## src/rtl/btn_debounce_pkg.sv

```systemverilog
`default_nettype none
// ============================================================================
// Module   : btn_debounce_pkg
// Purpose  : Shared states and default timing for the push-button debouncer.
// Revision : 1.0 - initial release
// ============================================================================
package btn_debounce_pkg;

    typedef enum logic [1:0] {
        IDLE         = 2'd0,
        CONF_PRESS   = 2'd1,
        HELD         = 2'd2,
        CONF_RELEASE = 2'd3
    } state_e;

    // 10 ms window, 500 ms first repeat, 200 ms repeat period at 100 MHz
    localparam int unsigned C_CNT_MAX_DEFAULT    = 1000000;
    localparam int unsigned C_REP_DELAY_DEFAULT  = 50000000;
    localparam int unsigned C_REP_PERIOD_DEFAULT = 20000000;

    localparam int unsigned BTN_A = 0;
    localparam int unsigned BTN_B = 1;
    localparam int unsigned BTN_O = 2;

    function automatic int unsigned max_u(input int unsigned a, input int unsigned b);
        return (a > b) ? a : b;
    endfunction

endpackage
`default_nettype wire

```

## src/rtl/btn_debounce_ch.sv

```systemverilog
`default_nettype none
// ============================================================================
// Module   : btn_debounce_ch
// Purpose  : One button channel: 2-flop synchroniser, debounce FSM, press strobe.
//            Auto-repeat is built only when BTN_DEBOUNCE_REPEAT_EN is defined.
// Revision : 1.0 - initial release
// ============================================================================
module btn_debounce_ch
    import btn_debounce_pkg::*;
#(
    parameter int unsigned CNT_MAX    = C_CNT_MAX_DEFAULT,
    parameter int unsigned CNT_W      = $clog2(CNT_MAX)
`ifdef BTN_DEBOUNCE_REPEAT_EN
    ,
    parameter int unsigned REP_DELAY  = C_REP_DELAY_DEFAULT,
    parameter int unsigned REP_PERIOD = C_REP_PERIOD_DEFAULT
`endif
) (
    input  logic i_clk,
    input  logic i_reset,
    input  logic btn_raw_i,
    output logic pulse_o,
    output logic level_o
);

    localparam logic [CNT_W-1:0] CNT_LAST = CNT_W'(CNT_MAX - 1);

    logic [1:0]       sync_q;
    logic             btn_s;
    state_e           state_q, state_d;
    logic [CNT_W-1:0] cnt_q, cnt_d;
    logic             pulse_q, pulse_d;
    logic             level_q, level_d;

`ifdef BTN_DEBOUNCE_REPEAT_EN
    localparam int unsigned REP_W = $clog2(max_u(REP_DELAY, REP_PERIOD) + 1);
    localparam logic [REP_W-1:0] REP_DELAY_LAST  = REP_W'(REP_DELAY - 1);
    localparam logic [REP_W-1:0] REP_PERIOD_LAST = REP_W'(REP_PERIOD - 1);

    logic [REP_W-1:0] rep_cnt_q, rep_cnt_d;
    logic             rep_first_q, rep_first_d;

    always_ff @(posedge i_clk) begin
        if (i_reset) begin
            rep_cnt_q   <= '0;
            rep_first_q <= 1'b0;
        end else begin
            rep_cnt_q   <= rep_cnt_d;
            rep_first_q <= rep_first_d;
        end
    end
`endif

    assign btn_s = sync_q[1];

    always_ff @(posedge i_clk) begin
        if (i_reset) begin
            sync_q  <= '0;
            state_q <= IDLE;
            cnt_q   <= '0;
            pulse_q <= 1'b0;
            level_q <= 1'b0;
        end else begin
            sync_q  <= {sync_q[0], btn_raw_i};
            state_q <= state_d;
            cnt_q   <= cnt_d;
            pulse_q <= pulse_d;
            level_q <= level_d;
        end
    end

    always_comb begin
        state_d = state_q;
        cnt_d   = cnt_q;
        pulse_d = 1'b0;
`ifdef BTN_DEBOUNCE_REPEAT_EN
        rep_cnt_d   = rep_cnt_q;
        rep_first_d = rep_first_q;
`endif
        case (state_q)
            IDLE: begin
                if (btn_s) begin
                    state_d = CONF_PRESS;
                    cnt_d   = '0;
                end
            end
            CONF_PRESS: begin
                if (!btn_s) begin
                    state_d = IDLE;
                end else if (cnt_q == CNT_LAST) begin
                    state_d = HELD;
                    pulse_d = 1'b1;
`ifdef BTN_DEBOUNCE_REPEAT_EN
                    rep_cnt_d   = '0;
                    rep_first_d = 1'b1;
`endif
                end else begin
                    cnt_d = cnt_q + CNT_W'(1);
                end
            end
            HELD: begin
                if (!btn_s) begin
                    state_d = CONF_RELEASE;
                    cnt_d   = '0;
                end
`ifdef BTN_DEBOUNCE_REPEAT_EN
                // First repeat waits REP_DELAY, later ones REP_PERIOD
                else if (rep_first_q ? (rep_cnt_q == REP_DELAY_LAST)
                                     : (rep_cnt_q == REP_PERIOD_LAST)) begin
                    pulse_d     = 1'b1;
                    rep_cnt_d   = '0;
                    rep_first_d = 1'b0;
                end else begin
                    rep_cnt_d = rep_cnt_q + REP_W'(1);
                end
`endif
            end
            CONF_RELEASE: begin
                if (btn_s) begin
                    state_d = HELD;
                end else if (cnt_q == CNT_LAST) begin
                    state_d = IDLE;
`ifdef BTN_DEBOUNCE_REPEAT_EN
                    rep_cnt_d   = '0;
                    rep_first_d = 1'b0;
`endif
                end else begin
                    cnt_d = cnt_q + CNT_W'(1);
                end
            end
            default: state_d = IDLE;
        endcase
        level_d = (state_d == HELD) || (state_d == CONF_RELEASE);
    end

    assign pulse_o = pulse_q;
    assign level_o = level_q;

endmodule
`default_nettype wire

```

## src/rtl/btn_debounce_pulse.sv

```systemverilog
`default_nettype none
// ============================================================================
// Module   : btn_debounce_pulse
// Purpose  : N_BTN independent debounce channels producing one load strobe per
//            confirmed press. Define BTN_DEBOUNCE_REPEAT_EN for auto-repeat.
// Revision : 1.0 - initial release
// ============================================================================
module btn_debounce_pulse
    import btn_debounce_pkg::*;
#(
    parameter int unsigned N_BTN      = 3,
    parameter int unsigned CNT_MAX    = C_CNT_MAX_DEFAULT,
    parameter int unsigned CNT_W      = $clog2(CNT_MAX),
    parameter int unsigned REP_DELAY  = C_REP_DELAY_DEFAULT,
    parameter int unsigned REP_PERIOD = C_REP_PERIOD_DEFAULT
) (
    input  logic             i_clk,
    input  logic             i_reset,
    input  logic [N_BTN-1:0] i_btn_raw,
    output logic [N_BTN-1:0] o_pulse,
    output logic [N_BTN-1:0] o_level
);

    if (CNT_MAX < 2) begin : g_bad_cnt_max
        $error("btn_debounce_pulse: CNT_MAX must be at least 2");
    end

    if (REP_DELAY < 1 || REP_PERIOD < 1) begin : g_bad_rep
        $error("btn_debounce_pulse: REP_DELAY and REP_PERIOD must be at least 1");
    end

    for (genvar g = 0; g < N_BTN; g++) begin : g_ch
        btn_debounce_ch #(
            .CNT_MAX    (CNT_MAX),
            .CNT_W      (CNT_W)
`ifdef BTN_DEBOUNCE_REPEAT_EN
            ,
            .REP_DELAY  (REP_DELAY),
            .REP_PERIOD (REP_PERIOD)
`endif
        ) u_ch (
            .i_clk      (i_clk),
            .i_reset    (i_reset),
            .btn_raw_i  (i_btn_raw[g]),
            .pulse_o    (o_pulse[g]),
            .level_o    (o_level[g])
        );
    end

endmodule
`default_nettype wire

```

## config.mk

```make
export PLATFORM = ihp-sg13g2
export DESIGN_NAME = btn_debounce_pulse
export DESIGN_NICKNAME = d
export VERILOG_FILES = /design/src/rtl/btn_debounce_pkg.sv /design/src/rtl/btn_debounce_ch.sv /design/src/rtl/btn_debounce_pulse.sv
export SDC_FILE = /design/constraint.sdc
export NUM_CORES = 1
export LEC_CHECK = 0
export BUFFER_PORTS_ARGS = -buffer_cell sg13g2_buf_1
export CORE_MARGIN = 24
export CORE_UTILIZATION = 60
export DETAILED_ROUTE_END_ITERATION = 12
export PLACE_DENSITY = 0.83
export SLEW_MARGIN = 15
export SYNTH_ARGS = -nofsm -noshare
export SYNTH_HDL_FRONTEND = slang
export SYNTH_SLANG_ARGS = --single-unit
```

## constraint.sdc

```tcl
create_clock -name i_clk -period 2.1 [get_ports i_clk]
set_input_delay 0.21 -clock i_clk [delete_from_list [all_inputs] [get_ports i_clk]]
set_output_delay 0.21 -clock i_clk [all_outputs]
set_load 0.03 [all_outputs]
```

==> impl_metrics.toml, run 1 <==
[power_and_ir_drop]
pwr-share-clk_pct = 32.1
p_sw_share_pct = 14.0
ir_drop_mv = 5.70
intPower_mw = 2.54
powerDensity_mw_per_mm2 = 379
pwr-share-seq_pct = 66.0
power.switching_mw = 0.414
p_leak_nw = 222
p_comb_share_pct = 1.9

[yosys]
yosysTopAreaCell = "dfrbpq_1"
ys_seq_area_share_pct = 54.2
ys_ff_latch = 75
synthDistinctLibCells = 27
yosysWarnings = 1
yosysTopAreaCellShare_pct = 54.2
yosys-top-cells-area = "dfrbpq_1, nor2_1, xnor2_1"
syn-instance-count = 398
avgSynthCellArea_sq_um = 17.0
synth.cell_area_sq_mm = 0.00678

[drt]
wl_mm = 9.99
drt_first_iter_violations = 252
ant_nets = 0
viasPerCell = 5.85
vias = 2930
drt_drc_violations_left = 0
post_drt_wl_per_cell_microns = 19.9
first_pass_iters = 4

[critical_path]
cpMaxStageDelayCell = "nor4_1"
max_stage_delay_ns = 0.28
path_cells = "nor4_1, nand4_1, nor4_1, buf_1, or3_1, a21oi_1"
worst-path-max-fanout = 8
cp.arrival_ns = 1.68
critPathMostFrequentCell = "nor4_1"
cp-start-kind = "flip-flop"
required_ns = 2.29
crit_type = "reg -> reg"
worst_setup_path_end_kind = "flip-flop"

[floorplanning]
die_y_microns = 154
dieArea_sq_mm = 0.0238
initial_core_util_pct = 62.6
io_pins = 11
num_rows = 27
die_w_microns = 154
nWellTaps = 0
coreArea_sq_mm = 0.0108

[timing]
timing.setup.tns_ns = 0
fmax_mhz = 673
drv_fanout = 1
tightest_slew_ns = 0.445
final_hold_viol_count = 0
finalCriticalPeriod_ns = 1.49
setup_viol = 0
period_share_pct = 70.8
finClkSkew_ns = 0.00263
slew_violations = 0
rsz0062_at_grt = "false"
max_slew_margin_pct = 82.2

[place]
dpl_cell_area_sq_mm = 0.00735
dpl.hpwl_mm = 7.59
routabilityCongestion = 0.474
port_buffers = 10

[clock_network]
cts_made_buffers = 17
clk_latency_ns = 0.33
cts_tree = "built"
clock_path_buffers = 2
cts.sinks = 75
cts_root_buffer = "buf_4"
clk_pin_slew_ns = 0.03
htreeDepth = 4
cts_setup_buffers = 0

[cells_and_area]
drive_gt1_share_pct = 3.79
antenna_cells = 0
areaGrowthSynthToFinish_pct = 14.9
nFillCells = 504
final_area_sq_mm = 0.00779
finalNetCount = 503

[global_routing]
antenna_found_initial = 0
gr-total-overflow = 0
grt_pass1_vias = 2857
grt_use_total_pct = 6.29
grt_pass1_wl_mm = 17.3
grt_max_degree = 17

[outcome]
violations = "max-fanout violations"
status = "finished, violations left"

[worst_hold_path]
hp-class = "in -> reg"

[run]
maxCapViolCount = 0
## worst paths after layout
| path | slack, ns | end | cells after the start | startpoint |
|---|---|---|---|---|
| setup / recovery | 0.61 | g_ch[2].u_ch.cnt_q[1]$_SDFFE_PP0P_ | 6 | g_ch[2].u_ch.cnt_q[7]$_SDFFE_PP0P_ |
| hold / removal | 0.03 | g_ch[1].u_ch.sync_q[0]$_SDFF_PP0_ | 2 | i_btn_raw[1] |
| setup reg to reg | 0.61 | g_ch[2].u_ch.cnt_q[1]$_SDFFE_PP0P_ | 6 | g_ch[2].u_ch.cnt_q[7]$_SDFFE_PP0P_ |
| hold reg to reg | 0.26 | g_ch[1].u_ch.sync_q[1]$_SDFF_PP0_ | 1 | g_ch[1].u_ch.sync_q[0]$_SDFF_PP0_ |
## through the flow
stage / setup WS (ns) / util [%] / hold WS [ns] / total power, mW / cells
final: 0.614 / 71.9 / 0.0309 / 2.95 / 501
after global routing: 0.433 / 71.9 / 0.00470 / 3.04 / 501
after CTS: 0.631 / 71.8 / 0.00858 / 2.97 / 500
after detailed placement: 0.637 / 67.9 / 0.252 / 2.02 / 478
after global placement: 0.610 / 67.9 / 0.249 / 2.02 / 478
after floorplan: 0.785 / - / 0.246 / 2.01 / 472
## power by group through the flow
stage          combinational, mW  clock [mW]  sequential, mW
5_1_grt                   0.0643        1.03            1.95
3_3_place_gp              0.0504           0            1.97
6_report                  0.0557       0.947            1.95
4_1_cts                   0.0515       0.969            1.95
2_1_floorplan             0.0409           0            1.97
3_5_place_dp              0.0513           0            1.97
## placed cells by master, fill, tap and decap left out
cell | Yosys | layout
nand2_1 | 26 | 26
xor2_1 | 19 | 19
and4_1 | 2 | 2
mux2_1 | 3 | 3
nor4_2 | 1 | 1
nor2_2 | 1 | 1
and3_1 | 6 | 6
dfrbpq_1 | 75 | 75
a21oi_1 | 24 | 24
and2_1 | 11 | 11
buf_8 | 0 | 16
inv_1 | 12 | 17
dlygate4sd3_1 | 0 | 1
buf_4 | 1 | 1
nor3_1 | 17 | 17
buf_1 | 19 | 27
o21ai_1 | 17 | 17
nand3b_1 | 2 | 2
nor4_1 | 13 | 13
nor2b_1 | 13 | 13
nand3_1 | 20 | 20
or4_1 | 2 | 2
nor2_1 | 57 | 57
or3_1 | 10 | 10
xnor2_1 | 21 | 21
nand2b_1 | 8 | 8
tiehi | 1 | 75
nand4_1 | 16 | 16
## worst max-delay path: cells and delay by family, from the launching register on
kind                   cells  cell delay, ns
DFF                        1            0.24
buffers and inverters      1            0.23
AOI/OAI and AO/OA          1            0.05
and+or+nand+nor            4            0.83
## repair_timing
action / CTS / global route
hold buffers: 0 / 1
endpoints found under the hold margin: 0 / 1
gates resized for setup: 0 / 0
## flip-flops by register name (all words and copies together) (netlist names)
name,cells
g_ch.u_ch.pulse_o,3
g_ch.u_ch.state_q,4
g_ch.u_ch.level_o,2
g_ch.u_ch.sync_q,6
g_ch.u_ch.cnt_q,60
## metal layers
metal	track usage, %	share of wire, %	wire, microns
Metal3	8.10	37	3720
Metal5	0	0	0
Metal2	18.3	58	5810
Metal4	0.0191	4.6	457
## layout make-up
cell class	count	area, sq um	share of cell area (%)
Inverter	12	65.3	0.839
Sequential cell	75	3670	47.2
Timing Repair Buffer	28	212	2.73
Multi-Input combinational cell	289	2870	36.9
Clock inverter	5	27.2	0.350
Clock buffer	17	392	5.03
Tie cell	75	544	6.99
## kinds of logic after synthesis
group                     Yosys count  synth area share [%]
and+or+nand+nor                   205                  27.5
DFF                                75                  54.2
AOI/OAI and AO/OA                  41                  5.49
xor gates and xnor gates           40                  8.57
buffers and inverters              33                  3.35
muxes                               3                 0.803
other                               1                 0.107
## Yosys cell counts
cell,count
buf_1,19
nor4_1,13
nor2_2,1
nand2b_1,8
inv_1,12
a21oi_1,24
xor2_1,19
or3_1,10
or4_1,2
nor2b_1,13
nand3b_1,2
nor4_2,1
and4_1,2
o21ai_1,17
nand4_1,16
buf_2,1
dfrbpq_1,75
and2_1,11
buf_4,1
xnor2_1,21
nand3_1,20
tiehi,1
nor2_1,57
and3_1,6
mux2_1,3
nor3_1,17
nand2_1,26
Power figures use the tool's default switching activity.
==> run 2: changes to the inputs <==
--- a/config.mk
+++ b/config.mk
@@ -7,9 +7,9 @@
 export LEC_CHECK = 0
 export BUFFER_PORTS_ARGS = -buffer_cell sg13g2_buf_1
 export CORE_MARGIN = 24
-export CORE_UTILIZATION = 60
+export CORE_UTILIZATION = 55
 export DETAILED_ROUTE_END_ITERATION = 12
-export PLACE_DENSITY = 0.83
+export PLACE_DENSITY = 0.8
 export SLEW_MARGIN = 15
 export SYNTH_ARGS = -nofsm -noshare
 export SYNTH_HDL_FRONTEND = slang
==> constraint.sdc (replaced) <==
create_clock -name i_clk -period 1.3 [get_ports i_clk]
set_input_delay 0.13 -clock i_clk [delete_from_list [all_inputs] [get_ports i_clk]]
set_output_delay 0.13 -clock i_clk [all_outputs]
set_load 0.03 [all_outputs]
==> run 2 against run 1 <==
Compared with the run above: the flow still finishes with violations (max-fanout violations); core utilization shrank 1.6 points; routed wire length grew 2.1%; first-iteration DRC count fell by 31%; highest routed layer unchanged.
==> impl_metrics.toml, run 2 (synthesized netlist as in run 1, its figures left out) <==
[clock_network]
htreeDepth = 4
clk_pin_slew_ns = 0.03
cts_tree = "built"
cts_root_buffer = "buf_4"
clk_latency_ns = 0.34
cts_made_buffers = 17
clock_path_buffers = 2
cts.sinks = 75

[global_routing]
grt_max_degree = 17
gr-total-overflow = 0
grt_use_total_pct = 5.54
grt_pass1_wl_mm = 16.6
antenna_found_initial = 0
grt_pass1_vias = 2916

[timing]
fmax_mhz = 773
finalCriticalPeriod_ns = 1.29
setup_viol = 0
tightest_slew_ns = 0.286
max_slew_margin_pct = 88.6
rsz0062_at_grt = "true"
finClkSkew_ns = 0.00553
period_share_pct = 99.6
timing.setup.tns_ns = 0
slew_violations = 0
final_hold_viol_count = 0
drv_fanout = 1

[cells_and_area]
antenna_cells = 0
seq_area_sq_mm = 0.00368
largest_reg_flops = 60
multi_input_area_sq_mm = 0.00297
top_register = "g_ch.u_ch.cnt_q"
drive_gt1_share_pct = 8.33
finalNetCount = 542
areaGrowthSynthToFinish_pct = 21.7
top_regs = "g_ch.u_ch.cnt_q: 60 flops, g_ch.u_ch.sync_q: 6 flops, g_ch.u_ch.state_q: 4 flops"
final_common_cell = "tiehi"
layout_common_cells = "tiehi, dfrbpq_1, nor2_1"
final_area_sq_mm = 0.00825
nFillCells = 546

[drt]
post_drt_wl_per_cell_microns = 18.9
first_pass_iters = 4
vias = 3010
viasPerCell = 5.57
drt_first_iter_violations = 175
ant_nets = 0
wl_mm = 10.2
drt_drc_violations_left = 0

[critical_path]
cp.arrival_ns = 1.50
reg2reg_depth = 8
cp-start-kind = "flip-flop"
crit_type = "reg -> reg"
path_cells = "and4_2, buf_1, nand2_1, nor4_1, buf_2, buf_8, o21ai_1, a21oi_1"
worst_setup_path_end_kind = "flip-flop"
max_stage_delay_ns = 0.22
worst-path-max-fanout = 8
required_ns = 1.50
r2r_slack_ns = 0.006
cpMaxStageDelayCell = "and4_2"

[power_and_ir_drop]
intPower_mw = 4.11
p_comb_share_pct = 2.2
p_sw_share_pct = 14.1
ir_drop_mv = 5.89
pwr-share-seq_pct = 65.7
powerDensity_mw_per_mm2 = 580
p_total_mw = 4.78
pwr-share-clk_pct = 32.1
p_leak_nw = 258
power.switching_mw = 0.675

[floorplanning]
num_rows = 28
die_y_microns = 159
nWellTaps = 0
io_pins = 11
die_w_microns = 159
dieArea_sq_mm = 0.0253
coreArea_sq_mm = 0.0117
initial_core_util_pct = 57.8

[outcome]
status = "finished, violations left"
violations = "max-fanout violations"

[worst_hold_path]
hp-class = "reg -> reg"
holdPathStages = 1

[place]
port_buffers = 10
dpl_cell_area_sq_mm = 0.00756
routabilityCongestion = 0.475
dpl.hpwl_mm = 7.44

[run]
maxCapViolCount = 0
-- run 2: cell count changes in the layout (fill, tap and decap cells not counted), moves of 2 or more --
cell,previous run,this run
nor3_2,0,2
nor3_1,17,15
nor4_2,1,8
nor4_1,13,6
dlygate4sd3_1,1,5
buf_2,0,11
buf_1,27,49
-- run 2: worst paths after layout --
check / startpoint / end
hold / removal: g_ch[2].u_ch.sync_q[0]$_SDFF_PP0_ / g_ch[2].u_ch.sync_q[1]$_SDFF_PP0_
setup reg to reg: g_ch[0].u_ch.cnt_q[2]$_SDFFE_PP0P_ / g_ch[0].u_ch.cnt_q[2]$_SDFFE_PP0P_
hold reg to reg: g_ch[2].u_ch.sync_q[0]$_SDFF_PP0_ / g_ch[2].u_ch.sync_q[1]$_SDFF_PP0_
setup / recovery: g_ch[0].u_ch.cnt_q[2]$_SDFFE_PP0P_ / g_ch[0].u_ch.cnt_q[2]$_SDFFE_PP0P_
-- run 2: repair_timing --
| item | in CTS | in global routing |
|---|---|---|
| cloned | 0 | 0 |
| endpoints found under the hold margin | 4 | 0 |
| gates resized for setup | 0 | 18 |
| hold buffers | 5 | 0 |
| setup buffers | 0 | 10 |
| endpoints found under the setup margin | 2 | 34 |
| pin swaps | 1 | 6 |
-- run 2: power groups by stage --
stage               clock [mW]  combinational [mW]  sequential (mW)
floorplan                    0              0.0661             3.18
global placement             0              0.0897             3.18
detailed placement           0              0.0908             3.18
CTS                       1.56               0.100             3.14
global route              1.66               0.120             3.14
finish                    1.53               0.106             3.15
-- run 2: critical path: cells and delay by family, from the launching register on --
| family | cells | cell delay (ns) |
|---|---|---|
| buf+inv | 3 | 0.34 |
| flops | 1 | 0.21 |
| simple gates | 3 | 0.47 |
| compound gates | 2 | 0.14 |
-- run 2: area by class of cell --
| type | count | share of cell area [%] |
|---|---|---|
| clock inverters | 5 | 0.330 |
| tie cells | 75 | 6.60 |
| clock buffers | 17 | 4.75 |
| flip-flops and latches | 75 | 44.6 |
| multi-input cells | 289 | 36.0 |
| repair buffers | 67 | 6.97 |
| inverters | 12 | 0.792 |
-- run 2: per-layer routing --
layer | GRT usage [%] | up-vias | wire [microns]
Metal5 | 0 | - | 0
Metal4 | 0 | 0 | 239
Metal3 | 7.92 | 64 | 4080
Metal2 | 15.1 | 1325 | 5890
Metal1 | - | 1621 | -
-- run 2: through the flow --
stage | hold WS (ns) | util [%] | instances | setup WS, ns
global route | 0.279 | 70.3 | 540 | -0.0637
detailed placement | 0.252 | 64.4 | 503 | 0.00725
floorplan | 0.220 | - | 472 | -0.0148
CTS | 0.261 | 68.7 | 530 | 0.0104
finish | 0.266 | 70.3 | 540 | 0.00574
global placement | 0.248 | 64.4 | 503 | 0.0741
==> run 3: changes to the inputs <==
--- a/config.mk
+++ b/config.mk
@@ -6,11 +6,12 @@
 export NUM_CORES = 1
 export LEC_CHECK = 0
 export BUFFER_PORTS_ARGS = -buffer_cell sg13g2_buf_1
-export CORE_MARGIN = 24
+export CORE_MARGIN = 25
 export CORE_UTILIZATION = 55
 export DETAILED_ROUTE_END_ITERATION = 12
 export PLACE_DENSITY = 0.8
 export SLEW_MARGIN = 15
 export SYNTH_ARGS = -nofsm -noshare
 export SYNTH_HDL_FRONTEND = slang
+export SYNTH_HIERARCHICAL = 1
 export SYNTH_SLANG_ARGS = --single-unit
==> run 3 against run 2 <==
Compared with the run above: the flow still finishes with violations (max-fanout violations); register-to-register slack improved by 0.04 ns; synthesized cell count grew 5.0%; core utilization decreased by 0.99 points; clock power about the same; critical path type unchanged; non-clock buffer count shrank 3; final area up 3.4%.
==> impl_metrics.toml, run 3 <==
[critical_path]
required_ns = 1.51
cp.arrival_ns = 1.46
cpMaxStageDelayCell = "or4_1"
cp-start-kind = "flip-flop"
path_cells = "nand4_1, buf_2, or4_1, buf_4, nor3_2, o21ai_1, a21oi_1"
cp_top_family = "simple AND/OR/NAND/NOR gates"
worst-path-max-fanout = 6
cp.buffers_inverters = 2
max_stage_delay_ns = 0.21
crit_type = "reg -> reg"
worst_setup_path_end_kind = "flip-flop"
r2r_slack_ns = 0.05

[drt]
ant_nets = 0
drt_first_iter_violations = 231
viasPerCell = 5.75
drt_drc_violations_left = 0
vias = 3251
first_pass_iters = 4
wl_mm = 11.1
post_drt_wl_per_cell_microns = 19.7

[clock_network]
cts_tree = "built"
clk_latency_ns = 0.33
cts.sinks = 75
cts_root_buffer = "buf_4"
clk_pin_slew_ns = 0.03
clock_path_buffers = 2
htreeDepth = 4
cts_made_buffers = 17

[floorplanning]
coreArea_sq_mm = 0.0123
nWellTaps = 0
die_w_microns = 163
die_y_microns = 163
initial_core_util_pct = 57.1
num_rows = 29
io_pins = 11
dieArea_sq_mm = 0.0266

[cells_and_area]
nFillCells = 577
finalNetCount = 567
final_area_sq_mm = 0.00853
layout_common_cells = "tiehi, dfrbpq_1, buf_1"
drive_gt1_share_pct = 10.6
fin_util_pct = 69.3
multi_input_area_sq_mm = 0.00325
seq_area_sq_mm = 0.00370
largest_reg_flops = 60
top_register = "g_ch.u_ch/cnt_q"
top_regs = "g_ch.u_ch/cnt_q: 60 flops, g_ch.u_ch/sync_q: 6 flops, g_ch.u_ch/state_q: 5 flops"
antenna_cells = 0
stdcell_count = 565
final_common_cell = "tiehi"
areaGrowthSynthToFinish_pct = 21.2

[outcome]
status = "finished, violations left"
violations = "max-fanout violations"

[global_routing]
grt_pass1_vias = 3223
grt_use_total_pct = 5.92
grt_max_degree = 17
gr-total-overflow = 0
antenna_found_initial = 0
grt_pass1_wl_mm = 18.5

[timing]
fmax_mhz = 797
setup_viol = 0
final_hold_viol_count = 0
drv_fanout = 1
rsz0062_at_grt = "true"
finClkSkew_ns = 0.00692
period_share_pct = 96.5
slew_violations = 0
finalCriticalPeriod_ns = 1.25
tightest_slew_ns = 0.268
final.setup.worst_slack_ns = 0.0451
max_slew_margin_pct = 89.3

[yosys]
yosysWarnings = 6
yosysTopAreaCell = "dfrbpq_1"
ys_ff_latch = 75
synth_compound_area_share_pct = 8.28
synth_comb_area_leader = "simple AND/OR/NAND/NOR gates"
synth_flop_cell = "dfrbpq_1"
synthDistinctLibCells = 30
yosysTopAreaCellShare_pct = 52.2
muxShareOfSynthArea_pct = 1.03
yosysMostFrequentCell = "dfrbpq_1"
syn-instance-count = 418
synth-xor-area-share_pct = 6.19
yosys-top-cells-area = "dfrbpq_1, xor2_1, nand3_1"
ys_seq_area_share_pct = 52.2
synth-simple-area-share_pct = 29.4
avgSynthCellArea_sq_um = 16.8
synthTopCellsByCount = "dfrbpq_1, nor2_1, nand3_1"
synth.cell_area_sq_mm = 0.00704

[place]
routabilityCongestion = 0.480
dpl_cell_area_sq_mm = 0.00784
pre_cts_slack_ns = -0.00658
dpl.hpwl_mm = 8.10
port_buffers = 10
dp.cells = 527

[worst_hold_path]
hp-class = "in -> reg"

[run]
maxCapViolCount = 0

[power_and_ir_drop]
ir_drop_mv = 6.11
p_leak_nw = 278
powerDensity_mw_per_mm2 = 564
run 3: final timing paths:
path              depth (start not counted)                          startpoint                                  to
hold reg to reg                           1   g_ch[1].u_ch/sync_q[0]$_SDFF_PP0_   g_ch[1].u_ch/sync_q[1]$_SDFF_PP0_
setup reg to reg                          7  g_ch[2].u_ch/cnt_q[4]$_SDFFE_PP0P_  g_ch[2].u_ch/cnt_q[3]$_SDFFE_PP0P_
setup / recovery                          7  g_ch[2].u_ch/cnt_q[4]$_SDFFE_PP0P_  g_ch[2].u_ch/cnt_q[3]$_SDFFE_PP0P_
hold / removal                            2                             i_reset  g_ch[1].u_ch/state_q[0]$_SDFF_PP0_
run 3: stage by stage:
stage	hold WS [ns]	power [mW]	setup TNS, ns
after global placement	0.250	3.28	0
after floorplan	0.183	3.24	0
final	0.0819	4.81	0
after detailed placement	0.251	3.28	-0.00681
after global routing	0.0891	4.95	-0.0905
after CTS	0.0797	4.83	0
run 3: cell type report:
type | instances | area share [%]
repair buffers | 64 | 6.36
multi-input cells | 314 | 38.0
inverters | 15 | 0.957
flip-flops and latches | 75 | 43.3
clock inverters | 5 | 0.319
tie cells | 75 | 6.38
clock buffers | 17 | 4.59
run 3: power by group:
group / switching (mW) / internal, mW
clock: 0.608 / 0.937
combinational: 0.0803 / 0.0336
sequential: 0.00851 / 3.14
run 3: per-layer routing:
layer   global-route usage (%)  up-vias  wire, microns
Metal5                       0        -              0
Metal4                   0.120        0            393
Metal3                    8.31       70           4360
Metal2                    16.2     1445           6370
Metal1                       -     1736              -
run 3: kinds of logic (layout without fill, tap and decap cells):
| group | Yosys count | count (layout) |
|---|---|---|
| other | 3 | 75 |
| XOR/XNOR | 30 | 30 |
| buffers and inverters | 26 | 101 |
| AO/OA/AOI/OAI | 63 | 63 |
| multiplexers | 4 | 4 |
| flip-flops | 75 | 75 |
| AND/OR/NAND/NOR | 217 | 217 |
run 3: timing repair:
| item | in CTS | in global routing |
|---|---|---|
| cloned | 0 | 0 |
| resized for setup | 1 | 27 |
| setup buffers | 2 | 11 |
| setup endpoints to repair | 4 | 42 |
| hold buffers | 3 | 0 |
| hold endpoints to repair | 3 | 0 |
| pin swaps | 2 | 19 |
